`config.mk`:
```
export PLATFORM = asap7
export DESIGN_NAME = axi_master_cmd_flat
export DESIGN_NICKNAME = d
export VERILOG_FILES = /design/src/rtl/axi_master_cmd_pkg.sv /design/src/rtl/axi_master_cmd_if.sv /design/src/rtl/axi_master_beat_ctr.sv /design/src/rtl/axi_master_cmd.sv /design/src/flat_wrapper.sv
export SDC_FILE = /design/constraint.sdc
export NUM_CORES = 1
export LEC_CHECK = 0
export ABC_AREA = 1
export ABC_CLOCK_PERIOD_IN_PS = 427
export BUFFER_PORTS_ARGS = -buffer_cell BUFx2_ASAP7_75t_R
export CORE_MARGIN = 1.5
export CORE_UTILIZATION = 43
export CORNER = TC
export CTS_CLUSTER_DIAMETER = 15
export CTS_CLUSTER_SIZE = 14
export DETAILED_ROUTE_END_ITERATION = 10
export PLACE_DENSITY = 0.93
export SLEW_MARGIN = 10
export SYNTH_ARGS = -nofsm -noshare
export SYNTH_HDL_FRONTEND = slang
export SYNTH_HIERARCHICAL = 1
export SYNTH_MINIMUM_KEEP_SIZE = 0
export SYNTH_SLANG_ARGS = --single-unit
```
`constraint.sdc`:
```
# times in ps, capacitances in fF
create_clock -name aclk -period 427 [get_ports aclk]
set_input_delay 106.75 -clock aclk [delete_from_list [all_inputs] [get_ports aclk]]
set_output_delay 106.75 -clock aclk [all_outputs]
set_load 1 [all_outputs]
```
`src/rtl/axi_master_cmd_pkg.sv`:
```
// Shared AXI types and constants for the single-outstanding command master.
package axi_master_cmd_pkg;

  typedef logic [31:0] addr_t;
  typedef logic [31:0] data_t;
  typedef logic [7:0]  len_t;
  typedef logic [2:0]  size_t;
  typedef logic [1:0]  burst_t;
  typedef logic [1:0]  resp_t;

  localparam burst_t BURST_FIXED = 2'b00;
  localparam burst_t BURST_INCR  = 2'b01;

  localparam resp_t RESP_OKAY   = 2'b00;
  localparam resp_t RESP_SLVERR = 2'b10;

  function automatic logic resp_is_err(input resp_t resp);
    return resp != RESP_OKAY;
  endfunction

endpackage

```
`src/rtl/axi_master_cmd_if.sv`:
```
// AXI bus bundle (AW/W/B/AR/R) with master and slave views.
interface AXI_if;
  import axi_master_cmd_pkg::*;

  logic   awvalid;
  logic   awready;
  addr_t  awaddr;
  len_t   awlen;
  size_t  awsize;
  burst_t awburst;

  logic   wvalid;
  logic   wready;
  data_t  wdata;
  logic   wlast;

  logic   bvalid;
  logic   bready;
  resp_t  bresp;

  logic   arvalid;
  logic   arready;
  addr_t  araddr;
  len_t   arlen;
  size_t  arsize;
  burst_t arburst;

  logic   rvalid;
  logic   rready;
  data_t  rdata;
  resp_t  rresp;
  logic   rlast;

  modport master (
    output awvalid, awaddr, awlen, awsize, awburst,
    input  awready,
    output wvalid, wdata, wlast,
    input  wready,
    input  bvalid, bresp,
    output bready,
    output arvalid, araddr, arlen, arsize, arburst,
    input  arready,
    input  rvalid, rdata, rresp, rlast,
    output rready
  );

  modport slave (
    input  awvalid, awaddr, awlen, awsize, awburst,
    output awready,
    input  wvalid, wdata, wlast,
    output wready,
    output bvalid, bresp,
    input  bready,
    input  arvalid, araddr, arlen, arsize, arburst,
    output arready,
    output rvalid, rdata, rresp, rlast,
    input  rready
  );

endinterface

```
`src/rtl/axi_master_beat_ctr.sv`:
```
// Beat counter for the active burst; last_o flags the final beat (count == len).
module axi_master_beat_ctr
  import axi_master_cmd_pkg::*;
(
  input  logic clk_i,
  input  logic rst_ni,
  input  logic clr_i,
  input  logic inc_i,
  input  len_t len_i,
  output logic last_o
);

  len_t cnt_q, cnt_d;

  always_comb begin
    cnt_d = cnt_q;
    if (clr_i) begin
      cnt_d = '0;
    end else if (inc_i) begin
      cnt_d = cnt_q + len_t'(1);
    end
  end

  always_ff @(posedge clk_i) begin
    if (!rst_ni) begin
      cnt_q <= '0;
    end else begin
      cnt_q <= cnt_d;
    end
  end

  assign last_o = (cnt_q == len_i);

endmodule

```
`src/rtl/axi_master_cmd.sv`:
```
// Single-outstanding AXI burst master: turns one user command into an AR/R or AW/W/B
// exchange and reports completion with a one-cycle done pulse plus an error flag.
module axi_master_cmd
  import axi_master_cmd_pkg::*;
#(
  parameter int unsigned MAX_LEN = 7
) (
  input  logic   aclk,
  input  logic   areset_n,
  AXI_if.master  m_axi,
  input  logic   cmd_valid,
  output logic   cmd_ready,
  input  logic   cmd_write,
  input  addr_t  cmd_addr,
  input  len_t   cmd_len,
  input  size_t  cmd_size,
  input  burst_t cmd_burst,
  input  data_t  usr_wdata,
  input  logic   usr_wvalid,
  output logic   usr_wready,
  output data_t  usr_rdata,
  output logic   usr_rvalid,
  output logic   usr_rlast,
  output logic   done,
  output logic   done_err
);

  typedef enum logic [2:0] {StIdle, StAr, StR, StAw, StW, StB} state_e;

  state_e state_q, state_d;
  addr_t  addr_q, addr_d;
  len_t   len_q, len_d;
  size_t  size_q, size_d;
  burst_t burst_q, burst_d;
  logic   err_q, err_d;
  logic   rej_q, rej_d;
  logic   live_q;

  logic cmd_hs, len_bad, last;
  logic ar_hs, aw_hs, r_hs, w_hs, b_hs;
  logic cur_err, finish;

  // live_q keeps cmd_ready low while reset is held and until the first edge after release.
  assign cmd_ready = live_q && (state_q == StIdle);
  assign cmd_hs    = cmd_valid && cmd_ready;
  assign len_bad   = 32'(cmd_len) > MAX_LEN;

  assign m_axi.arvalid = (state_q == StAr);
  assign m_axi.araddr  = addr_q;
  assign m_axi.arlen   = len_q;
  assign m_axi.arsize  = size_q;
  assign m_axi.arburst = burst_q;
  assign m_axi.awvalid = (state_q == StAw);
  assign m_axi.awaddr  = addr_q;
  assign m_axi.awlen   = len_q;
  assign m_axi.awsize  = size_q;
  assign m_axi.awburst = burst_q;
  assign m_axi.wvalid  = (state_q == StW) && usr_wvalid;
  assign m_axi.wdata   = usr_wdata;
  assign m_axi.wlast   = (state_q == StW) && last;
  assign m_axi.bready  = (state_q == StB);
  assign m_axi.rready  = (state_q == StR);

  assign ar_hs = m_axi.arvalid && m_axi.arready;
  assign aw_hs = m_axi.awvalid && m_axi.awready;
  assign r_hs  = (state_q == StR) && m_axi.rvalid;
  assign w_hs  = m_axi.wvalid && m_axi.wready;
  assign b_hs  = (state_q == StB) && m_axi.bvalid;

  assign usr_wready = (state_q == StW) && m_axi.wready;
  assign usr_rvalid = r_hs;
  assign usr_rdata  = m_axi.rdata;
  assign usr_rlast  = r_hs && last;

  // A read beat is also in error when the slave's rlast disagrees with our own count.
  assign cur_err = (r_hs && (resp_is_err(m_axi.rresp) || (m_axi.rlast != last))) ||
                   (b_hs && resp_is_err(m_axi.bresp));
  assign finish   = (r_hs && last) || b_hs;
  assign done     = rej_q || finish;
  assign done_err = rej_q || (finish && (err_q || cur_err));

  always_comb begin
    state_d = state_q;
    addr_d  = addr_q;
    len_d   = len_q;
    size_d  = size_q;
    burst_d = burst_q;
    err_d   = err_q;
    rej_d   = 1'b0;
    unique case (state_q)
      StIdle: begin
        err_d = 1'b0;
        if (cmd_hs) begin
          addr_d  = cmd_addr;
          len_d   = cmd_len;
          size_d  = cmd_size;
          burst_d = cmd_burst;
          if (len_bad) begin
            rej_d = 1'b1;
          end else begin
            state_d = cmd_write ? StAw : StAr;
          end
        end
      end
      StAr: if (ar_hs) state_d = StR;
      StR: begin
        err_d = err_q || cur_err;
        if (r_hs && last) state_d = StIdle;
      end
      StAw: if (aw_hs) state_d = StW;
      StW:  if (w_hs && last) state_d = StB;
      StB:  if (b_hs) state_d = StIdle;
      default: state_d = StIdle;
    endcase
  end

  always_ff @(posedge aclk) begin
    if (!areset_n) begin
      state_q <= StIdle;
      addr_q  <= '0;
      len_q   <= '0;
      size_q  <= '0;
      burst_q <= '0;
      err_q   <= 1'b0;
      rej_q   <= 1'b0;
      live_q  <= 1'b0;
    end else begin
      state_q <= state_d;
      addr_q  <= addr_d;
      len_q   <= len_d;
      size_q  <= size_d;
      burst_q <= burst_d;
      err_q   <= err_d;
      rej_q   <= rej_d;
      live_q  <= 1'b1;
    end
  end

  axi_master_beat_ctr u_beat_ctr (
    .clk_i  (aclk),
    .rst_ni (areset_n),
    .clr_i  (state_q == StIdle),
    .inc_i  (r_hs || w_hs),
    .len_i  (len_q),
    .last_o (last)
  );

endmodule

```
`src/flat_wrapper.sv`:
```
// flat-port wrapper written by rule: the top's interface ports become plain ports
module axi_master_cmd_flat import axi_master_cmd_pkg::*;
#(
  parameter int unsigned MAX_LEN = 7
)
  (aclk, areset_n, cmd_valid, cmd_ready, cmd_write, cmd_addr, cmd_len, cmd_size, cmd_burst, usr_wdata, usr_wvalid, usr_wready, usr_rdata, usr_rvalid, usr_rlast, done, done_err, m_axi_awvalid, m_axi_awaddr, m_axi_awlen, m_axi_awsize, m_axi_awburst, m_axi_awready, m_axi_wvalid, m_axi_wdata, m_axi_wlast, m_axi_wready, m_axi_bvalid, m_axi_bresp, m_axi_bready, m_axi_arvalid, m_axi_araddr, m_axi_arlen, m_axi_arsize, m_axi_arburst, m_axi_arready, m_axi_rvalid, m_axi_rdata, m_axi_rresp, m_axi_rlast, m_axi_rready);
  AXI_if m_axi_i ();
  input  logic aclk;
  input  logic areset_n;
  input  logic cmd_valid;
  output logic cmd_ready;
  input  logic cmd_write;
  input  addr_t cmd_addr;
  input  len_t cmd_len;
  input  size_t cmd_size;
  input  burst_t cmd_burst;
  input  data_t usr_wdata;
  input  logic usr_wvalid;
  output logic usr_wready;
  output data_t usr_rdata;
  output logic usr_rvalid;
  output logic usr_rlast;
  output logic done;
  output logic done_err;
  output wire logic [$bits(m_axi_i.awvalid)-1:0] m_axi_awvalid;
  output wire logic [$bits(m_axi_i.awaddr)-1:0] m_axi_awaddr;
  output wire logic [$bits(m_axi_i.awlen)-1:0] m_axi_awlen;
  output wire logic [$bits(m_axi_i.awsize)-1:0] m_axi_awsize;
  output wire logic [$bits(m_axi_i.awburst)-1:0] m_axi_awburst;
  input wire logic [$bits(m_axi_i.awready)-1:0] m_axi_awready;
  output wire logic [$bits(m_axi_i.wvalid)-1:0] m_axi_wvalid;
  output wire logic [$bits(m_axi_i.wdata)-1:0] m_axi_wdata;
  output wire logic [$bits(m_axi_i.wlast)-1:0] m_axi_wlast;
  input wire logic [$bits(m_axi_i.wready)-1:0] m_axi_wready;
  input wire logic [$bits(m_axi_i.bvalid)-1:0] m_axi_bvalid;
  input wire logic [$bits(m_axi_i.bresp)-1:0] m_axi_bresp;
  output wire logic [$bits(m_axi_i.bready)-1:0] m_axi_bready;
  output wire logic [$bits(m_axi_i.arvalid)-1:0] m_axi_arvalid;
  output wire logic [$bits(m_axi_i.araddr)-1:0] m_axi_araddr;
  output wire logic [$bits(m_axi_i.arlen)-1:0] m_axi_arlen;
  output wire logic [$bits(m_axi_i.arsize)-1:0] m_axi_arsize;
  output wire logic [$bits(m_axi_i.arburst)-1:0] m_axi_arburst;
  input wire logic [$bits(m_axi_i.arready)-1:0] m_axi_arready;
  input wire logic [$bits(m_axi_i.rvalid)-1:0] m_axi_rvalid;
  input wire logic [$bits(m_axi_i.rdata)-1:0] m_axi_rdata;
  input wire logic [$bits(m_axi_i.rresp)-1:0] m_axi_rresp;
  input wire logic [$bits(m_axi_i.rlast)-1:0] m_axi_rlast;
  output wire logic [$bits(m_axi_i.rready)-1:0] m_axi_rready;
  assign m_axi_awvalid = m_axi_i.awvalid;
  assign m_axi_awaddr = m_axi_i.awaddr;
  assign m_axi_awlen = m_axi_i.awlen;
  assign m_axi_awsize = m_axi_i.awsize;
  assign m_axi_awburst = m_axi_i.awburst;
  assign m_axi_i.awready = m_axi_awready;
  assign m_axi_wvalid = m_axi_i.wvalid;
  assign m_axi_wdata = m_axi_i.wdata;
  assign m_axi_wlast = m_axi_i.wlast;
  assign m_axi_i.wready = m_axi_wready;
  assign m_axi_i.bvalid = m_axi_bvalid;
  assign m_axi_i.bresp = m_axi_bresp;
  assign m_axi_bready = m_axi_i.bready;
  assign m_axi_arvalid = m_axi_i.arvalid;
  assign m_axi_araddr = m_axi_i.araddr;
  assign m_axi_arlen = m_axi_i.arlen;
  assign m_axi_arsize = m_axi_i.arsize;
  assign m_axi_arburst = m_axi_i.arburst;
  assign m_axi_i.arready = m_axi_arready;
  assign m_axi_i.rvalid = m_axi_rvalid;
  assign m_axi_i.rdata = m_axi_rdata;
  assign m_axi_i.rresp = m_axi_rresp;
  assign m_axi_i.rlast = m_axi_rlast;
  assign m_axi_rready = m_axi_i.rready;
  axi_master_cmd #(.MAX_LEN(MAX_LEN)) u_core (.aclk(aclk), .areset_n(areset_n), .m_axi(m_axi_i), .cmd_valid(cmd_valid), .cmd_ready(cmd_ready), .cmd_write(cmd_write), .cmd_addr(cmd_addr), .cmd_len(cmd_len), .cmd_size(cmd_size), .cmd_burst(cmd_burst), .usr_wdata(usr_wdata), .usr_wvalid(usr_wvalid), .usr_wready(usr_wready), .usr_rdata(usr_rdata), .usr_rvalid(usr_rvalid), .usr_rlast(usr_rlast), .done(done), .done_err(done_err));
endmodule
```
==> results by group, run 1 <==
Run status
  – Status: finished, violations left
  – Violated checks: negative setup slack

Logic synthesis
  – Synth Warn #: 34
  – Post-Synthesis Cells: 444
  – Syn_nets: 568
  – Mapped Area: 50.5 um2
  – Synth unique cells: 24
  – Synthesized area per cell: 0.114 um2
  – Sequential fraction of the synthesis area: 34.0%
  – Synthesized flop and latch total: 59

Drt
  – WL M3: 507 um
  – Drt total wl: 1190 um
  – Routed len/inst: 2.00 um
  – Antenna viol nets, final: 0
  – Via count: 3718
  – DRT M2 WL: 397 um
  – M4 WL: 147 um
  – Drc violations: 0
  – 1st-pass router iterations: 4
  – Vias/cell: 6.25
  – Initial DRC Count: 60

Setup path
  – Reg2Reg Depth: 10
  – Crit path required time: 320 ps
  – Crit path DAT: 342 ps
  – CP Capture Point: done_err
  – Reg-to-reg slack, setup: 97 ps
  – Crit Path Class: reg -> out
  – Critical Path Start Type: flip-flop
  – CP endpoint kind: output pin
  – Worst Path Max Fanout: 3
  – R2R Path End: u_core/u_beat_ctr/cnt_q[7]
  – R2R Path Start: u_core/state_q[2]
  – Crit path from: u_core/u_beat_ctr/cnt_q[6]

GRT
  – GRT overflow: 0
  – Number of global-route vias before repair: 3675
  – First-pass GRT wire length: 1860 um
  – Largest net degree at the start of global routing: 51
  – Global-route usage over all layers: 7.47%

Placement
  – DP Cell Count: 567
  – HPWL after detailed placement: 959 um
  – Port Buf Inserts: 161
  – Routability cong.: 0.559
  – Worst slack at placement: 34.8 ps

Layout
  – Share of cells above drive strength 1: 64.2%
  – Non-filler instance count after layout: 595
  – Diode count: 0
  – Filler cells: 564
  – Area growth syn-to-layout: 17.6%
  – Nets: 636

Timing
  – Setup Viol. Count Final: 2
  – Slew HR: 60.9%
  – Setup TNS: -27.7 ps
  – Hold Fails Final Rpt: 0
  – Fin crit period: 449 ps
  – Crit share post-route: 105%
  – Hold Slack: 67.4 ps
  – Final max-slew violation count: 0
  – Final worst slack: -21.9 ps
  – Unrepaired setup endpoints after global routing: yes
  – Clock skew: 4.05 ps
  – Fmax: 2.23 GHz
  – Actual slew at the worst max-slew pin: 125 ps

Clock tree
  – H-tree level count: 3
  – Clk sinks: 59
  – Worst skew pair latency: 61 ps
  – Clock slew at reported path FFs: 21 ps
  – CTS tree: done
  – CTS Buffer Depth: 2
  – Hold buffers post-CTS: 0
  – Clock buffer count from CTS: 9
  – Clock Tree Root: BUFx4

Run
  – Max-cap violation count: 0

Die
  – Die W: 13.8 um
  – Core area: 114 um2
  – Die height: 13.8 um
  – Io pins: 290
  – FP Rows: 39
  – Die Area: 192 um2
  – Initial core utilization: 44.4%

Power and ir drop
  – Tot Pwr: 0.742 mW
  – Worst VDD drop: 3560 uV
  – Power Dens Cells: 12500 mW/mm2
  – LEAKAGE: 60.2 nW

Worst hold path
  – Worst hold path class: in -> reg
  – Min-Delay Path Depth: 2
-- through the flow --
stage	utilization [%]	area, um2
3_5_place_dp	49.1	55.9
4_1_cts	52.4	59.5
3_3_place_gp	49.1	55.9
5_1_grt	52.3	59.4
6_report	52.3	59.4
2_1_floorplan	-	50.5
-- worst min-delay path by stage --
stage                                    start                          to  slack, ps
floorplan                    u_core/state_q[2]           u_core/state_q[2]         70
global placement    u_core/u_beat_ctr/cnt_q[7]  u_core/u_beat_ctr/cnt_q[7]         75
detailed placement                u_core/err_q                u_core/err_q         75
CTS                               cmd_addr[14]     u_core/m_axi.araddr[14]         66
global route                       cmd_addr[9]      u_core/m_axi.araddr[9]         63
finish                            cmd_addr[18]     u_core/m_axi.araddr[18]         67
-- worst max-delay path, stage by stage (launching register included) --
cell,delay (ps)
DFFHQNx1,65
XNOR2x2,41
OR4x1,41
NOR2x1,16
XOR2x2,29
OR3x1,26
AND2x2,22
NOR2x1,12
OAI21x1,10
BUFx3,20
-- timing repair --
item                                    CTS  global route
pin swaps                                 6             2
endpoints found under the setup margin    2             3
resized for setup                        14             1
setup buffers                            13             0
-- cell usage after synthesis (all sizes together) --
cell type / count / area (um2)
OR2: 2 / 0.204
XOR2: 1 / 0.160
OA21: 96 / 9.80
OAI21: 8 / 0.933
NAND3: 4 / 0.642
OR4: 2 / 0.204
OR3: 2 / 0.175
NOR2: 21 / 2.19
INV: 68 / 2.99
XNOR2: 8 / 1.28
AND3: 11 / 0.962
DFFHQN: 59 / 17.2
AOI21: 9 / 1.05
AO21: 2 / 0.175
NOR3: 4 / 0.642
BUF: 124 / 9.40
AND2: 6 / 0.700
NAND2: 17 / 1.84
-- power by group --
part	internal, mW	leakage, nW	switching [mW]
clock	0.0941	2.89	0.0612
combinational	0.174	44.1	0.176
sequential	0.220	13.2	0.0167
-- logic make-up (layout without fill, tap and decap cells) --
family                    Yosys count  in the layout  synth area share [%]
xor gates and xnor gates            9              9                  2.86
AOI/OAI and AO/OA                 115            115                  23.7
buffers and inverters             192            265                  24.5
and+or+nand+nor                    69             69                  14.9
DFF                                59             59                  34.0
-- cells in the final DEF, fill, tap and decap left out --
master and instances:
INVx1 59, OR4x1 2, OA21x2 96, BUFx2 158, OAI21x1 8, BUFx24 1, AOI21x1 9, OR2x2 1
NOR2x2 6, NOR2x1 15, XOR2x2 1, BUFx4 9, DFFHQNx1 59, NOR3x1 4, NAND2x1 11, AND3x4 1
BUFx10 2, AND3x1 10, NAND3x1 4, XNOR2x2 8, AO21x1 2, NAND2x2 6, OR2x4 1, BUFx4f 3
INVx3 1, AND2x4 3, OR3x1 2, AND2x2 3, INVx2 9, BUFx6f 1, BUFx3 22
-- area by class of cell --
type,instances,area (um2),share of cell area [%]
inverters,68,3.11,5.23
multi-input cells,193,21.1,35.5
repair buffers,181,13.6,22.9
clock inverters,1,0.0729,0.123
flip-flops and latches,59,17.2,28.9
clock buffers,15,2.11,3.56
well taps,78,2.27,3.83
-- metal layers --
layer / up-vias / track usage [%] / share of wire [%]
M1: 1419 / - / -
M2: 1816 / 13.8 / 33
M3: 252 / 13.4 / 43
M4: 199 / 4.37 / 12
M5: 32 / 5.22 / 11
M6: 0 / 0.703 / 0.59
M7: - / 0 / 0
-- registers in the layout, indices dropped and copies added, names as in the netlist --
register and cells:
u_core/m_axi.arsize 3, u_core/live_q 1, u_core/u_beat_ctr/cnt_q 8, u_core/m_axi.araddr 32
u_core/rej_q 1, u_core/state_q 3, u_core/m_axi.arlen 8, u_core/m_axi.arburst 2
u_core/err_q 1
Power figures use the tool's default switching activity.
==> run 2, diff against run 1 <==
Settings changed: ABC_AREA 1 to default, CORE_UTILIZATION 43 to 42.
==> run 2 against run 1 <==
Compared with the run above:
- the run still ends with negative setup slack unresolved
- combinational power decreased by 25%
- power fell by 8.5%
- register-to-register slack worse by 7 ps
- wire length down 5.6%
- final area down 5.2%
- non-clock buffer count is 4 lower
- worst hold slack got worse by 1.1 ps
- via count shrank 3.4%
- worst setup slack worse by 19 ps
- synthesized cell count is 6.3% lower
==> results by group, run 2 <==
Layout
  – Nets: 599 (was 636)
  – Max reg flops: 32 (unchanged)
  – Diode count: 0 (unchanged)
  – Share of cells above drive strength 1: 58.3% (was 64.2%)
  – Commonest non-fill, non-tap cells in the layout: BUFx2, DFFHQNx1, NAND2x1 (was BUFx2, OA21x2, INVx1, DFFHQNx1, BUFx3)
  – Area growth syn-to-layout: 16.2% (was 17.6%)
  – Most common cell after layout, fill and taps aside: BUFx2 (unchanged)
  – Fin area: 56.4 um2 (was 59.4 um2)

Setup path
  – Worst path slowest cell: DFFHQNx1 (unchanged)
  – Crit path top cell by count: XOR2x2 (was NOR2x1)
  – Max incr delay on CP: 62 ps (was 65 ps)
  – CP endpoint kind: output pin (unchanged)
  – Worst Path Max Fanout: 4 (was 3)
  – Worst-path cell chain: INVx2 > XOR2x2 > AND4x1 > AND5x2 > XOR2x2 > OR3x1 > AOI221x1 > OAI21x1 > BUFx3 (was XNOR2x2 > OR4x1 > NOR2x1 > XOR2x2 > OR3x1 > AND2x2 > NOR2x1 > OAI21x1 > BUFx3)
  – Crit path required time: 320 ps (about the same)
  – Crit Path Class: reg -> out (unchanged)
  – Crit path DAT: 362 ps (was 342 ps)
  – Critical Path Start Type: flip-flop (unchanged)
  – Critical path buffer and inverter count: 2 (was 1)
  – CP delay by family, top: simple AND/OR/NAND/NOR gates (unchanged)

Logic synthesis
  – Post-Synthesis Cells: 416 (was 444)
  – Mapped Area: 48.5 um2 (was 50.5 um2)
  – Post-synth top area share: 35.5% (was 34.0%)
  – Post-synth top cells: BUFx2, DFFHQNx1, INVx1 (was BUFx2, OA21x2, INVx1)
  – Cell with the most instances after synthesis: BUFx2 (unchanged)
  – Synth unique cells: 31 (was 24)
  – Synthesized area per cell: 0.117 um2 (was 0.114 um2)
  – Post-synth top area cell: DFFHQNx1 (unchanged)
  – Synthesized flop and latch total: 59 (unchanged)
  – Sequential fraction of the synthesis area: 35.5% (was 34.0%)
  – Ranking of synthesized cells by area: DFFHQNx1, BUFx2, OA211x2 (was DFFHQNx1, OA21x2, BUFx2)
  – Syn_nets: 540 (was 568)
  – Synth Warn #: 34 (unchanged)
  – Dominant synthesized flop cell: DFFHQNx1 (unchanged)
  – Post-synth ARST share: 0% (unchanged)

Placement
  – Port Buf Inserts: 161 (unchanged)
  – Post-placement cell area: 52.3 um2 (was 55.9 um2)
  – HPWL after detailed placement: 865 um (was 959 um)
  – Routability cong.: 0.559 (about the same)

Timing
  – Slew HR: 47.7% (was 60.9%)
  – Fmax: 2.14 GHz (was 2.23 GHz)
  – Final max-slew violation count: 0 (unchanged)
  – Fin crit period: 468 ps (was 449 ps)
  – Hold Fails Final Rpt: 0 (unchanged)
  – Final worst slack: -41.3 ps (was -21.9 ps)
  – Clock skew: 3.77 ps (was 4.05 ps)
  – Hold Slack: 66.3 ps (was 67.4 ps)
  – Unrepaired setup endpoints after global routing: yes (unchanged)
  – Actual slew at the worst max-slew pin: 167 ps (was 125 ps)
  – Setup Viol. Count Final: 2 (unchanged)
  – Crit share post-route: 110% (was 105%)

Die
  – Die height: 13.7 um (was 13.8 um)
  – Initial core utilization: 43.1% (was 44.4%)
  – Io pins: 290 (unchanged)
  – FP Rows: 39 (unchanged)
  – Die W: 13.7 um (was 13.8 um)
  – Die Area: 189 um2 (was 192 um2)
  – Core area: 113 um2 (was 114 um2)

Drt
  – 1st-pass router iterations: 6 (was 4)
  – Routed len/inst: 2.01 um (was 2.00 um)
  – Vias/cell: 6.44 (was 6.25)
  – Drc violations: 0 (unchanged)
  – Via count: 3591 (was 3718)
  – Initial DRC Count: 84 (was 60)
  – Antenna viol nets, final: 0 (unchanged)
  – Drt total wl: 1120 um (was 1190 um)

GRT
  – Global-route usage over all layers: 6.88% (was 7.47%)
  – GRT overflow: 0 (unchanged)
  – Largest net degree at the start of global routing: 91 (was 51)
  – First-pass GRT wire length: 1700 um (was 1860 um)
  – Number of global-route vias before repair: 3467 (was 3675)

Run status
  – Status: finished, violations left (unchanged)
  – Violated checks: negative setup slack (unchanged)

Clock tree
  – Worst skew pair latency: 61 ps (about the same)
  – Clock buffer count from CTS: 9 (unchanged)
  – Clock slew at reported path FFs: 22 ps (was 21 ps)
  – CTS tree: done (unchanged)
  – H-tree level count: 3 (unchanged)
  – Clk sinks: 59 (unchanged)
  – CTS Buffer Depth: 2 (unchanged)
  – Clock Tree Root: BUFx4 (unchanged)

Run
  – Max-cap violation count: 0 (unchanged)

Power and ir drop
  – Worst VDD drop: 3800 uV (was 3560 uV)
  – Power Dens Cells: 12000 mW/mm2 (was 12500 mW/mm2)
  – LEAKAGE: 54.0 nW (was 60.2 nW)

Worst hold path
  – Worst hold path class: in -> reg (unchanged)
[run 2: cell types whose count changed after synthesis, moves of 5 or more]
cell     change
BUFx3        +6
NAND2x2      -6
XOR2x2      +10
INVx1       -14
NAND2x1     +40
AOI21x1      -8
NOR2x2       -5
OA211x2     +47
AND2x2      +10
BUFx2        -5
NOR2x1      -13
OA21x2      -93
XNOR2x2      -7
[run 2: metrics by stage]
stage / setup WS, ps / setup TNS, ps / total power, mW / std cells / utilization [%]
after CTS: -41.4 / -53.8 / 0.675 / 554 / 49.6
after floorplan: 33.2 / 0 / 0.466 / 416 / -
after global placement: 5.39 / 0 / 0.489 / 530 / 46.5
final: -41.3 / -58.3 / 0.679 / 558 / 50.1
after global routing: -53.5 / -85.5 / 0.702 / 558 / 50.1
after detailed placement: -1.81 / -1.81 / 0.492 / 530 / 46.5
[run 2: final timing paths]
| kind | from | end | slack [ps] | cells after the start |
|---|---|---|---|---|
| worst max-delay path | u_core/m_axi.arlen[3] | done_err | -41 | 9 |
| worst max register to register | u_core/state_q[1] | u_core/u_beat_ctr/cnt_q[4] | 89 | 7 |
| worst min-delay path | cmd_valid | u_core/rej_q | 66 | 2 |
| worst min register to register | u_core/err_q | u_core/err_q | 68 | 2 |
[run 2: area by class of cell]
class,instances,area (um2)
clock buffers,16,2.51
fillers,511,56.2
inverters,55,2.49
multi-input cells,173,18.6
flip-flops and latches,59,17.2
well taps,78,2.27
repair buffers,177,13.2
[run 2: metal layers]
| metal | global-route usage, % | wire, um |
|---|---|---|
| M2 | 13.2 | 404 |
| M5 | 4.85 | 115 |
| M3 | 11.3 | 444 |
| M6 | 0.612 | 7 |
| M4 | 4.78 | 151 |
| M7 | 0 | 0 |
[run 2: power breakdown]
part	total, mW	switching, mW	internal, mW
Combinational	0.263	0.123	0.141
Sequential	0.239	0.0266	0.212
Clock	0.177	0.0623	0.114
[run 2: kinds of logic (layout without fill, tap and decap cells)]
kind of cell    Yosys count  in the layout  synth area share (%)
flops                    59             59                  35.5
compound gates           65             65                  15.8
simple gates             96             96                  18.0
xor+xnor                 12             12                  3.97
buf+inv                 184            248                  26.8
[run 2: timing repair]
action / in CTS / in global routing
hold buffers: 0 / 0
endpoints found under the setup margin: 3 / 2
gates resized for setup: 7 / 3
setup buffers: 8 / 4
pin swaps: 5 / 4
==> run 3, diff against run 2 <==
Settings changed: SYNTH_HIERARCHICAL 1 to default, SYNTH_MINIMUM_KEEP_SIZE 0 to default.
==> run 3 against run 2 <==
Compared with the run above:
- the run still ends with negative setup slack unresolved
- worst hold slack worse by 3.9 ps
- non-clock buffer count is 1 higher
- sequential cell count stayed put
- combinational power is 15% lower
- area after synthesis is 0.54% lower
- synthesized cell count is 0.48% higher
- via count is 1.8% lower
- die area is 0.42% lower
- first-iteration DRC count is 9.5% higher
==> results by group, run 3 <==
Drt
  – Antenna viol nets, final: 0 (unchanged)
  – Via count: 3528 (was 3591)
  – Initial DRC Count: 92 (was 84)
  – Drc violations: 0 (unchanged)
  – Drt total wl: 1170 um (was 1120 um)
  – Vias/cell: 6.29 (was 6.44)
  – 1st-pass router iterations: 4 (was 6)
  – Routed len/inst: 2.08 um (was 2.01 um)

Timing
  – Hold Fails Final Rpt: 0 (unchanged)
  – Fmax: 2.28 GHz (was 2.14 GHz)
  – Unrepaired setup endpoints after global routing: yes (unchanged)
  – Setup TNS: -11.0 ps (was -58.3 ps)
  – Final worst slack: -11.0 ps (was -41.3 ps)
  – Actual slew at the worst max-slew pin: 171 ps (was 167 ps)
  – Setup Viol. Count Final: 1 (was 2)
  – Final max-slew violation count: 0 (unchanged)
  – Fin crit period: 438 ps (was 468 ps)
  – Clock skew: 3.39 ps (was 3.77 ps)
  – Slew HR: 46.5% (was 47.7%)
  – Crit share post-route: 103% (was 110%)

Logic synthesis
  – Synth Warn #: 1 (was 34)
  – Mapped Area: 48.2 um2 (was 48.5 um2)
  – Post-synth top area share: 35.7% (was 35.5%)
  – Post-synth ARST share: 0% (unchanged)
  – Synth unique cells: 33 (was 31)
  – Sequential fraction of the synthesis area: 35.7% (was 35.5%)
  – Synthesized flop and latch total: 59 (unchanged)
  – Synthesized area per cell: 0.115 um2 (was 0.117 um2)
  – Cell with the most instances after synthesis: BUFx2 (unchanged)
  – Post-synth top cells: BUFx2, DFFHQNx1, NAND2x1 (was BUFx2, DFFHQNx1, INVx1)
  – Syn_nets: 542 (was 540)
  – Ranking of synthesized cells by area: DFFHQNx1, BUFx2, OA211x2 (unchanged)
  – Dominant synthesized flop cell: DFFHQNx1 (unchanged)
  – Post-Synthesis Cells: 418 (was 416)
  – Post-synth top area cell: DFFHQNx1 (unchanged)

Run status
  – Violated checks: negative setup slack (unchanged)
  – Status: finished, violations left (unchanged)

Clock tree
  – Clk sinks: 59 (unchanged)
  – Worst skew pair latency: 60 ps (was 61 ps)
  – CTS tree: done (unchanged)
  – Clock slew at reported path FFs: 21 ps (was 22 ps)
  – Clock Tree Root: BUFx4 (unchanged)
  – H-tree level count: 3 (unchanged)
  – Clock buffer count from CTS: 9 (unchanged)
  – CTS Buffer Depth: 2 (unchanged)

Setup path
  – Worst-path cell chain: XNOR2x1 > AND4x1 > AND5x2 > XOR2x2 > OR3x1 > OA211x2 > BUFx3 (was INVx2 > XOR2x2 > AND4x1 > AND5x2 > XOR2x2 > OR3x1 > AOI221x1 > OAI21x1 > BUFx3)
  – Stages on worst setup path: 7 (was 9)
  – CP endpoint kind: output pin (unchanged)
  – Worst Path Max Fanout: 3 (was 4)
  – Reg2Reg Depth: 7 (unchanged)
  – Max incr delay on CP: 61 ps (was 62 ps)
  – Critical Path Start Type: flip-flop (unchanged)
  – Crit path DAT: 331 ps (was 362 ps)
  – CP Capture Point: done_err (unchanged)
  – R2R Path Start: u_core.state_q[2] (was u_core/state_q[1])
  – Crit path required time: 320 ps (about the same)
  – CP delay by family, top: simple AND/OR/NAND/NOR gates (unchanged)
  – Worst path slowest cell: DFFHQNx1 (unchanged)
  – Critical path buffer and inverter count: 1 (was 2)
  – Reg-to-reg slack, setup: 105 ps (was 89 ps)
  – Crit Path Class: reg -> out (unchanged)
  – R2R Path End: u_core.u_beat_ctr.cnt_q[5] (was u_core/u_beat_ctr/cnt_q[4])
  – Crit path from: u_core.u_beat_ctr.cnt_q[2] (was u_core/m_axi.arlen[3])

GRT
  – Number of global-route vias before repair: 3561 (was 3467)
  – Global-route usage over all layers: 7.34% (was 6.88%)
  – Largest net degree at the start of global routing: 55 (was 91)
  – First-pass GRT wire length: 1800 um (was 1700 um)
  – GRT overflow: 0 (unchanged)

Power and ir drop
  – Power Dens Cells: 10600 mW/mm2 (was 12000 mW/mm2)
  – Tot Pwr: 0.596 mW (was 0.679 mW)
  – Worst VDD drop: 3040 uV (was 3800 uV)
  – LEAKAGE: 53.8 nW (was 54.0 nW)

Die
  – Io pins: 290 (unchanged)
  – Core area: 113 um2 (unchanged)
  – Die W: 13.7 um (about the same)
  – Die height: 13.7 um (about the same)
  – Initial core utilization: 42.8% (was 43.1%)
  – Die Area: 188 um2 (was 189 um2)
  – FP Rows: 39 (unchanged)

Layout
  – Non-filler instance count after layout: 561 (was 558)
  – Commonest non-fill, non-tap cells in the layout: BUFx2, DFFHQNx1, NAND2x1 (unchanged)
  – Area growth syn-to-layout: 16.2% (about the same)
  – Nets: 602 (was 599)
  – Filler cells: 574 (was 511)
  – Most common cell after layout, fill and taps aside: BUFx2 (unchanged)
  – Diode count: 0 (unchanged)
  – Share of cells above drive strength 1: 57.8% (was 58.3%)
  – Max reg flops: 32 (unchanged)

Placement
  – Routability cong.: 0.557 (was 0.559)
  – Port Buf Inserts: 161 (unchanged)
  – HPWL after detailed placement: 966 um (was 865 um)
  – DP Cell Count: 534 (was 530)
  – Worst slack at placement: 37.7 ps (was -1.81 ps)

Run
  – Max-cap violation count: 0 (unchanged)

Worst hold path
  – Worst hold path class: in -> reg (unchanged)
## run 3: repair_timing
action | CTS | global route
gates resized for setup | 1 | 0
setup endpoints to repair | 1 | 1
setup buffers | 9 | 2
hold buffers | 0 | 0
pin swaps | 4 | 3
gates cloned | 0 | 0
## run 3: layout make-up
type | count | area [um2] | share of cell area [%]
multi-input combinational | 176 | 18.9 | 33.7
sequential | 59 | 17.2 | 30.7
timing repair buffer | 178 | 13.2 | 23.6
inverter | 54 | 2.43 | 4.35
tap | 78 | 2.27 | 4.06
clock buffer | 14 | 1.87 | 3.33
clock inverter | 2 | 0.146 | 0.260
## run 3: how the worst min path moves through the flow
stage / from / end / slack, ps / cells past startpoint
2_1_floorplan: u_core.err_q / u_core.err_q / 64 / 2
3_3_place_gp: u_core.err_q / u_core.err_q / 65 / 2
3_5_place_dp: u_core.err_q / u_core.err_q / 66 / 2
4_1_cts: cmd_valid / u_core.rej_q / 62 / 2
5_1_grt: cmd_valid / u_core.rej_q / 60 / 2
6_report: cmd_valid / u_core.rej_q / 62 / 2
## run 3: per-layer routing
layer  part of all wire, %  up-vias  track usage (%)  wire length [um]
M1                       -     1350                -                 -
M2                      31     1673             12.7               357
M6                    0.60        0            0.551                 7
M3                      44      270             13.2               511
M4                      13      209             4.49               148
M7                       0        -                0                 0
M5                      12       26             5.82               142
## run 3: cells by family after synthesis
logic type	count (synthesis)	synth area share [%]
AO/OA/AOI/OAI	62	14.9
XOR/XNOR	12	4.02
buffers and inverters	183	25.2
flip-flops	59	35.7
AND/OR/NAND/NOR	102	20.2
## run 3: worst reg2reg max path, stage by stage (launching register included)
cell,delay (ps)
DFFHQNx1,60
BUFx3,34
INVx1,23
OR3x1,37
AO211x2,35
OR5x1,62
XOR2x2,41
AND2x4,18
## run 3: per-stage QoR
step	hold WS, ps	util, %	cell area, um2
CTS	61.5	49.6	55.9
global route	59.8	49.8	56.0
finish	62.4	49.8	56.0
global placement	65.1	47.1	53.0
floorplan	64.0	-	48.2
detailed placement	65.8	47.1	53.0
## run 3: power by group
group / internal (mW) / total [mW] / switching (mW)
Clock: 0.0833 / 0.145 / 0.0615
Combinational: 0.119 / 0.224 / 0.105
Sequential: 0.207 / 0.227 / 0.0203
